## config.mk

```make
export PLATFORM = ihp-sg13g2
export DESIGN_NAME = emat_acq_sequencer
export DESIGN_NICKNAME = d
export VERILOG_FILES = /design/src/rtl/emat_pkg.sv /design/src/rtl/emat_down_counter.sv /design/src/rtl/emat_acq_sequencer.sv
export SDC_FILE = /design/constraint.sdc
export NUM_CORES = 1
export LEC_CHECK = 0
export BUFFER_PORTS_ARGS = -buffer_cell sg13g2_buf_2
export CAP_MARGIN = 20
export CORE_MARGIN = 17
export CORE_UTILIZATION = 45
export DETAILED_ROUTE_END_ITERATION = 7
export GPL_TIMING_DRIVEN = 0
export HOLD_SLACK_MARGIN = 0.05
export PLACE_DENSITY_LB_ADDON = 0.3
export SLEW_MARGIN = 20
export SYNTH_ARGS = -nofsm -noshare
export SYNTH_HDL_FRONTEND = slang
export SYNTH_SLANG_ARGS = --single-unit
```

## constraint.sdc

```tcl
create_clock -name clk -period 2.9 [get_ports clk]
set_input_delay 0.58 -clock clk [delete_from_list [all_inputs] [get_ports clk]]
set_output_delay 0.58 -clock clk [all_outputs]
set_load 0.005 [all_outputs]
```

## src/rtl/emat_pkg.sv

```systemverilog
// Shared types and default widths for the EMAT acquisition sequencer.
package emat_pkg;

    localparam int SHOT_W_DEF   = 4;
    localparam int PRF_W_DEF    = 24;
    localparam int DLY_W_DEF    = 16;
    localparam int WDOG_CYC_DEF = 1000000;

    typedef enum logic [3:0] {
        IDLE      = 4'd0,
        FIRE      = 4'd1,
        BLANK     = 4'd2,
        CAPT      = 4'd3,
        WAIT_FULL = 4'd4,
        WAIT_PRF  = 4'd5,
        WAIT_RDY  = 4'd6,
        DRAIN     = 4'd7,
        DONE      = 4'd8
    } state_t;

endpackage

```

## src/rtl/emat_down_counter.sv

```systemverilog
// Loadable down counter that stops at zero and flags it.
module emat_down_counter #(
    parameter int W = 16
) (
    input  logic         clk,
    input  logic         reset,
    input  logic         load,
    input  logic [W-1:0] load_val,
    input  logic         en,
    output logic         zero
);

    logic [W-1:0] count;

    always_ff @(posedge clk or posedge reset) begin
        if (reset) begin
            count <= '0;
        end else if (load) begin
            count <= load_val;
        end else if (en && count != '0) begin
            count <= count - W'(1);
        end
    end

    assign zero = (count == '0);

endmodule

```

## src/rtl/emat_acq_sequencer.sv

```systemverilog
// Sequences one EMAT measurement: fire, blank, capture N shots, hand off readout.
// Optional watchdog on the waiting states is built when ACQ_WDOG_EN is defined.
module emat_acq_sequencer
    import emat_pkg::*;
#(
    parameter int SHOT_W   = SHOT_W_DEF,
    parameter int PRF_W    = PRF_W_DEF,
    parameter int DLY_W    = DLY_W_DEF,
    parameter int WDOG_CYC = WDOG_CYC_DEF
) (
    input  logic              clk,
    input  logic              reset,
    input  logic              start,
    input  logic              abort,
    input  logic [SHOT_W-1:0] shot_count,
    input  logic [PRF_W-1:0]  prf_period,
    input  logic [DLY_W-1:0]  blank_dly,
    input  logic              avg_full,
    input  logic              avg_ready,
    input  logic              arm_rd_ready,
    output logic              tx_fire,
    output logic              cap_start,
    output logic              dout_enable,
    output logic              busy,
    output logic              done,
    output logic              err_timeout,
    output logic [SHOT_W-1:0] shot_idx
);

    state_t state, state_nxt;

    logic [SHOT_W-1:0] shots_q;
    logic [PRF_W-1:0]  prf_q;
    logic [DLY_W-1:0]  blank_q;
    logic [PRF_W-1:0]  period;
    logic [DLY_W-1:0]  blank_load;
    logic [SHOT_W:0]   shot_inc;
    logic              prf_hit;
    logic              blank_zero;
    logic              accept;
    logic              timeout;

    assign accept   = (state == IDLE) && start && !abort;
    assign shot_inc = {1'b0, shot_idx} + {{SHOT_W{1'b0}}, 1'b1};
    // Late-running captures simply fire again on the next cycle.
    assign prf_hit  = ({1'b0, period} + {{PRF_W{1'b0}}, 1'b1}) >= {1'b0, prf_q};
    // BLANK lasts blank_dly cycles, but never less than one.
    assign blank_load = (blank_q == '0) ? '0 : blank_q - DLY_W'(1);

    emat_down_counter #(.W(DLY_W)) u_blank (
        .clk      (clk),
        .reset    (reset),
        .load     (state == FIRE),
        .load_val (blank_load),
        .en       (state == BLANK),
        .zero     (blank_zero)
    );

`ifdef ACQ_WDOG_EN
    localparam int WD_W = $clog2(WDOG_CYC + 1);

    logic wd_in;
    logic wd_enter;
    logic wd_zero;

    assign wd_in    = (state == WAIT_FULL) || (state == WAIT_RDY)
                   || (state == DRAIN);
    assign wd_enter = (state_nxt != state)
                   && ((state_nxt == WAIT_FULL) || (state_nxt == WAIT_RDY)
                   ||  (state_nxt == DRAIN));

    emat_down_counter #(.W(WD_W)) u_wdog (
        .clk      (clk),
        .reset    (reset),
        .load     (wd_enter),
        .load_val (WD_W'(WDOG_CYC - 1)),
        .en       (wd_in),
        .zero     (wd_zero)
    );

    assign timeout = wd_in && wd_zero;

    always_ff @(posedge clk or posedge reset) begin
        if (reset) begin
            err_timeout <= 1'b0;
        end else if (accept) begin
            err_timeout <= 1'b0;
        end else if (timeout) begin
            err_timeout <= 1'b1;
        end
    end
`else
    assign timeout     = 1'b0;
    assign err_timeout = 1'b0;
`endif

    always_comb begin
        state_nxt = state;
        unique case (state)
            IDLE:      if (start) state_nxt = FIRE;
            FIRE:      state_nxt = BLANK;
            BLANK:     if (blank_zero) state_nxt = CAPT;
            CAPT:      state_nxt = WAIT_FULL;
            WAIT_FULL: begin
                if (avg_full) begin
                    state_nxt = (shot_inc >= {1'b0, shots_q}) ? WAIT_RDY
                                                              : WAIT_PRF;
                end
            end
            WAIT_PRF:  if (prf_hit) state_nxt = FIRE;
            WAIT_RDY:  if (avg_ready && arm_rd_ready) state_nxt = DRAIN;
            DRAIN:     if (!avg_ready) state_nxt = DONE;
            DONE:      state_nxt = IDLE;
            default:   state_nxt = IDLE;
        endcase
        if (timeout) state_nxt = IDLE;
        if (abort)   state_nxt = IDLE;
    end

    always_ff @(posedge clk or posedge reset) begin
        if (reset) begin
            state <= IDLE;
        end else begin
            state <= state_nxt;
        end
    end

    // Strobes are registered from the next state so they align with it.
    always_ff @(posedge clk or posedge reset) begin
        if (reset) begin
            tx_fire     <= 1'b0;
            cap_start   <= 1'b0;
            dout_enable <= 1'b0;
            done        <= 1'b0;
            busy        <= 1'b0;
        end else begin
            tx_fire     <= (state_nxt == FIRE);
            cap_start   <= (state_nxt == CAPT);
            dout_enable <= (state == WAIT_RDY) && (state_nxt == DRAIN);
            done        <= (state_nxt == DONE);
            busy        <= (state_nxt != IDLE);
        end
    end

    always_ff @(posedge clk or posedge reset) begin
        if (reset) begin
            shots_q  <= '0;
            prf_q    <= '0;
            blank_q  <= '0;
            shot_idx <= '0;
        end else if (accept) begin
            shots_q  <= (shot_count == '0) ? SHOT_W'(1) : shot_count;
            prf_q    <= prf_period;
            blank_q  <= blank_dly;
            shot_idx <= '0;
        end else if (state == WAIT_FULL
                  && (state_nxt == WAIT_RDY || state_nxt == WAIT_PRF)) begin
            shot_idx <= shot_inc[SHOT_W-1:0];
        end
    end

    always_ff @(posedge clk or posedge reset) begin
        if (reset) begin
            period <= '0;
        end else if (state_nxt == FIRE) begin
            period <= '0;
        end else if (period != '1) begin
            period <= period + PRF_W'(1);
        end
    end

endmodule

```

==> Word-level counts from Yosys, hierarchy flattened <==
Cells that the tools add are included.
{ "word_totals": {"input_bits": 51, "register_bits": 97, "word_cells": 67, "out_inout_bits": 10} }
{ "classes": {"muxes": 17, "eq_ne": 14, "magnitude_cmp": 2, "addsub": 5, "reduce_logical": 17} }
{ "op_table": {"columns": ["op", "n"], "rows": [
  ["$mux W16", 3],
  ["$mux W24", 2],
  ["$mux W4", 10],
  ["$logic_not A16 Y1", 2],
  ["$pmux W4 S8", 1],
  ["$sub A16 B1 Y16 const B", 2],
  ["$eq A4 B3 Y1 const B", 7],
  ["$add A24 B1 Y25 const B", 1],
  ["$ge A25 B24 Y1", 1],
  ["$add A24 B1 Y24 const B", 1],
  ["$ne A24 B24 Y1 const B", 1],
  ["$reduce_bool A16 Y1", 1],
  ["$eq A4 B2 Y1 const B", 3],
  ["$eq A4 B1 Y1 const B", 2],
  ["$logic_not A4 Y1", 2],
  ["$logic_and A1 B1 Y1", 6],
  ["$reduce_bool A2 Y1", 3],
  ["$add A4 B1 Y5 const B", 1],
  ["$ge A5 B4 Y1", 1],
  ["$eq A4 B4 Y1 const B", 1],
  ["$reduce_bool A4 Y1", 1],
  ["$mux W2", 1],
  ["$logic_not A1 Y1", 1],
  ["$logic_or A1 B1 Y1", 1]
]} }

==> Longest topological paths before layout <==
{ "depth": {"depth_word": 11, "mapped_depth": 13, "ltp_nobuf": 9} }

==> Modules after synthesis <==
From an unflattened synthesis, not the netlist that was laid out.
{ "hier_totals": {"cells_unflattened": 641, "hier_area_um2": 10733.7} }
{ "modules_own_cells": {"columns": ["module", "area_per_inst_um2", "n_inst", "seq_area_each_um2", "cells_per_inst"], "rows": [
  ["emat_acq_sequencer", 9017.3, 1, 3919.1, 535],
  ["emat_down_counter", 1716.4, 1, 783.8, 106]
]} }

==> Least setup slack after synthesis <==
Ideal clock, no wire load.
{ "synth_timing": {"path_kind": "reg-to-reg", "start": "reg period[2]", "end": "reg period[11]", "setup_slack_ns": 1.006, "synth_period_minus_slack_ns": 1.894, "n_path_buf": 3, "stages_incl_launch_ff": 13, "setup_ns": 0.124, "arrival_time_ns": 1.770, "path_cell_list": "dfrbpq_1 -> buf_8 -> nand4_1 -> buf_4 -> nor3_2 -> nand2_2 -> mux2_1 -> a221oi_1 -> or3_1 -> o21ai_1 -> a21oi_2 -> buf_8 -> a21oi_2"} }
{ "synth_between": {"elab_chain_cells": 7, "word_cells_on_any_way": 11} }
{ "synth_lines": {"columns": ["item", "line", "text"], "rows": [
  ["from (decl)", "emat_acq_sequencer.sv:35", "logic [PRF_W-1:0] period;"],
  ["from (signal assigned)", "emat_acq_sequencer.sv:168", "period <= period + PRF_W'(1);"],
  ["$add A24 B1 Y25", "emat_acq_sequencer.sv:46", "assign prf_hit = ({1'b0, period} + {{PRF_W{1'b0}}, 1'b1}) >= {1'b0, prf_q};"],
  ["$ge A25 B24 Y1", "emat_acq_sequencer.sv:46", null],
  ["$mux W4", "emat_acq_sequencer.sv:110", "WAIT_PRF: if (prf_hit) state_nxt = FIRE;"],
  ["$pmux W4 S8", "emat_acq_sequencer.sv:99", "unique case (state)"],
  ["$mux W4", "emat_acq_sequencer.sv:117", "if (abort) state_nxt = IDLE;"],
  ["$eq A4 B1 Y1", "emat_acq_sequencer.sv:165", "end else if (state_nxt == FIRE) begin"],
  ["$mux W24 or $reduce_bool A2 Y1 (tied branches)", null, null]
]} }
Parallel ways exist; a longest one is shown, timed or not. The select of a mux whose other input is x is not followed.
A chain may end at the register's enable or synchronous reset.

==> Worst setup path after layout <==
{ "layout_timing": {"start": "reg period[0]", "end": "reg period[14]"} }
The elaborated chain is that of the path after synthesis.

==> metrics.txt <==
Setup Skew=4.888 ps; Reg area=4703 µm²; DP Wirelength=16.79 mm; final setup fails=0; GRT overflow=0; Root Buffer=buf_8; Mapped Area=10840 µm²; leading cell types in the layout, fill and taps excluded=96 x dfrbpq_1, 79 x buf_1, 73 x buf_2; r2r setup slk=210 ps; Final Hold Fails=0; RSZ-0062 raised after global routing=false; dominant cell type by area after synthesis=dfrbpq_1; GRT Max-Usage Layer=Metal2; multi-input logic area=5445 µm²; worst path required time=3070 ps; share of cells above drive strength 1=14.91%; htree depth=4; post-layout minimum cycle time=2687 ps; Core Box Area=23370 µm²; pins over their fanout limit=1; f_max=372.2 MHz; DRT Wirelength=21.48 mm; Pre-antenna DRT Iters=5; status=complete, but fails checks; register area share after synthesis=43.40%; min setup slack post-route=213.0 ps; TritonCTS clock tree=built; #FFs+latches synth=96; most common cell after layout, fill and taps aside=dfrbpq_1; Worst Setup EP=period[14]; die height=189.2 µm; Final period util=92.65%; Cell Pwr Density=432.5 nW/µm²; Synth top area share=43.40%; slew margin rel.=85.09%; setup TNS=0 ps; Initial Util=46.37%; FF-to-FF path depth=17; vias per std cell=6.596; drc violations=0; kind of critical path=register to register; Worst-Skew Late Latency=300 ps; crit start category=register; max-slew violation count=0; Worst EP arrival=2860 ps; Worst-Margin Slew=373.7 ps; crit end category=register; Pleak=756.5 nW; # diodes=0; maximum vdd drop=0.01463 V; clock buffer depth=2; R2R Path End=period[14]; pin count of the biggest net entering global routing=17; clk slew on worst S/H paths=30 ps; Reg-to-Reg Start=period[0]; synth warn=1; fill cell total of the finished layout=1314; first-pass GRT wire length=34.83 mm; worst min path class=register to register; Final Core Density=53.31%; GP Congestion=0.4841; CTS sink count=96; # rows=40; hold_buf cts=0; Area after DPL=11670 µm²; Global Route Usage Sum=8.315%; DR vias=5310; synth top area cells=dfrbpq_1 43%, mux2_1 6.9%, o21ai_1 5.7%; IO Pins=61; Worst Setup SP=period[0]; number of routed nets with antenna violations=0; Place WS=-87.82 ps; number of tapcells=0; initial antenna violation count=0; Mean Syn Cell Area=15.86 µm²; TritonCTS Buffers=17; GRT Metal2 Usage=22.07%; DRT iter0 DRCs=331; area delta synth->final=14.97%; worst-path fanout max=8; failing checks=fanout limit; port bufs=58; chip width=189.2 µm; Finished Layout Cells=805; Die ar.=35790 µm²; NumNets Final=858; GR Layer Usage Metal3=12.11%; syn nets=734; Max-Cap Viols=0; Yosys cell types=34; Synth Instances=683; Placed Cells=783; Final Cell Area=12460 µm²; DR WL/cell=26.68 µm; vias in the first global route=5420; Metal4 Track Usage GR=0.2866%
==> layer usage <==
| metal | part of all wire [%] | wire length (µm) |
|---|---|---|
| Metal5 | 0 | 0 |
| Metal4 | 4.5 | 973 |
| Metal3 | 41 | 8863 |
| Metal2 | 54 | 11640 |
==> cell families (layout without fill, tap and decap cells) <==
kind of cell	count (synthesis)	count (layout)	share of synthesized area [%]
compound gates	152	152	14.38
other cells	1	1	0.06698
mux	41	41	6.866
xor+xnor	46	46	6.162
simple gates	260	260	22.84
flops	96	96	43.40
buf+inv	87	209	6.279
==> area by class of cell <==
type,count,share of cell area (%)
plain buffers,53,3.976
multi-input cells,499,43.71
clock buffers,17,6.015
tie cells,1,0.05826
inverters,34,1.486
flip-flops and latches,96,37.75
repair buffers,105,7.006
==> worst max-delay path: stages (launching register included) <==
cell and delay [ps]:
dfrbpq_1 190, buf_8 80, buf_1 160, nand4_1 240
buf_4 140, buf_1 150, or4_1 220, buf_1 110
mux2_1 150, nand4_1 180, a221oi_1 150, a21oi_1 110
o21ai_1 110, buf_2 110, a21oi_2 120, buf_8 120
buf_2 150, a21oi_2 80
==> report_power, final <==
| group | switching [W] | total (W) | internal (W) |
|---|---|---|---|
| Combinational | 0.000728 | 0.00144 | 0.000714 |
| Sequential | 0.000254 | 0.00272 | 0.00247 |
| Clock | 0.000400 | 0.00123 | 0.000825 |
==> cells in the mapped netlist <==
master and n:
a21o_1 6, a21oi_1 45, a21oi_2 18, a221oi_1 9
a22oi_1 6, and2_1 7, and3_1 5, and4_1 2
buf_1 35, buf_2 12, buf_4 1, buf_8 5
dfrbpq_1 96, inv_1 34, mux2_1 41, nand2_1 37
nand2_2 1, nand2b_1 29, nand3_1 21, nand3b_1 17
nand4_1 9, nor2_1 41, nor2b_1 20, nor3_1 26
nor3_2 3, nor4_1 19, nor4_2 2, o21ai_1 68
or2_1 5, or3_1 11, or4_1 5, tielo 1
xnor2_1 29, xor2_1 17
==> sequential cells by signal, indices dropped and copies added, names as in the netlist, 3 cells and up <==
register,cells
prf_q,24
shots_q,4
period,24
state,3
blank_q,16
u_blank.count,16
shot_idx,4
==> metrics by stage <==
stage	hold WS [ps]	power [W]
floorplan	267.2	0.003788
global placement	280.8	0.004065
detailed placement	284.5	0.004164
CTS	292.7	0.005407
global route	311.5	0.005669
finish	301.5	0.005388
==> timing repair <==
action | in CTS | in global routing
resized for setup | 0 | 2
setup buffers | 3 | 2
endpoints found under the setup margin | 16 | 17
pin swaps | 3 | 2
==> worst min path at each step <==
stage	start	endpoint	slack, ps	cells after the start
after floorplan	u_blank.count[15]	u_blank.count[15]	270	2
after global placement	u_blank.count[15]	u_blank.count[15]	280	2
after detailed placement	u_blank.count[15]	u_blank.count[15]	280	2
after CTS	u_blank.count[15]	u_blank.count[15]	290	2
after global routing	u_blank.count[15]	u_blank.count[15]	310	2
final	u_blank.count[15]	u_blank.count[15]	300	2
Note: power is estimated with default switching activity, not from simulation.
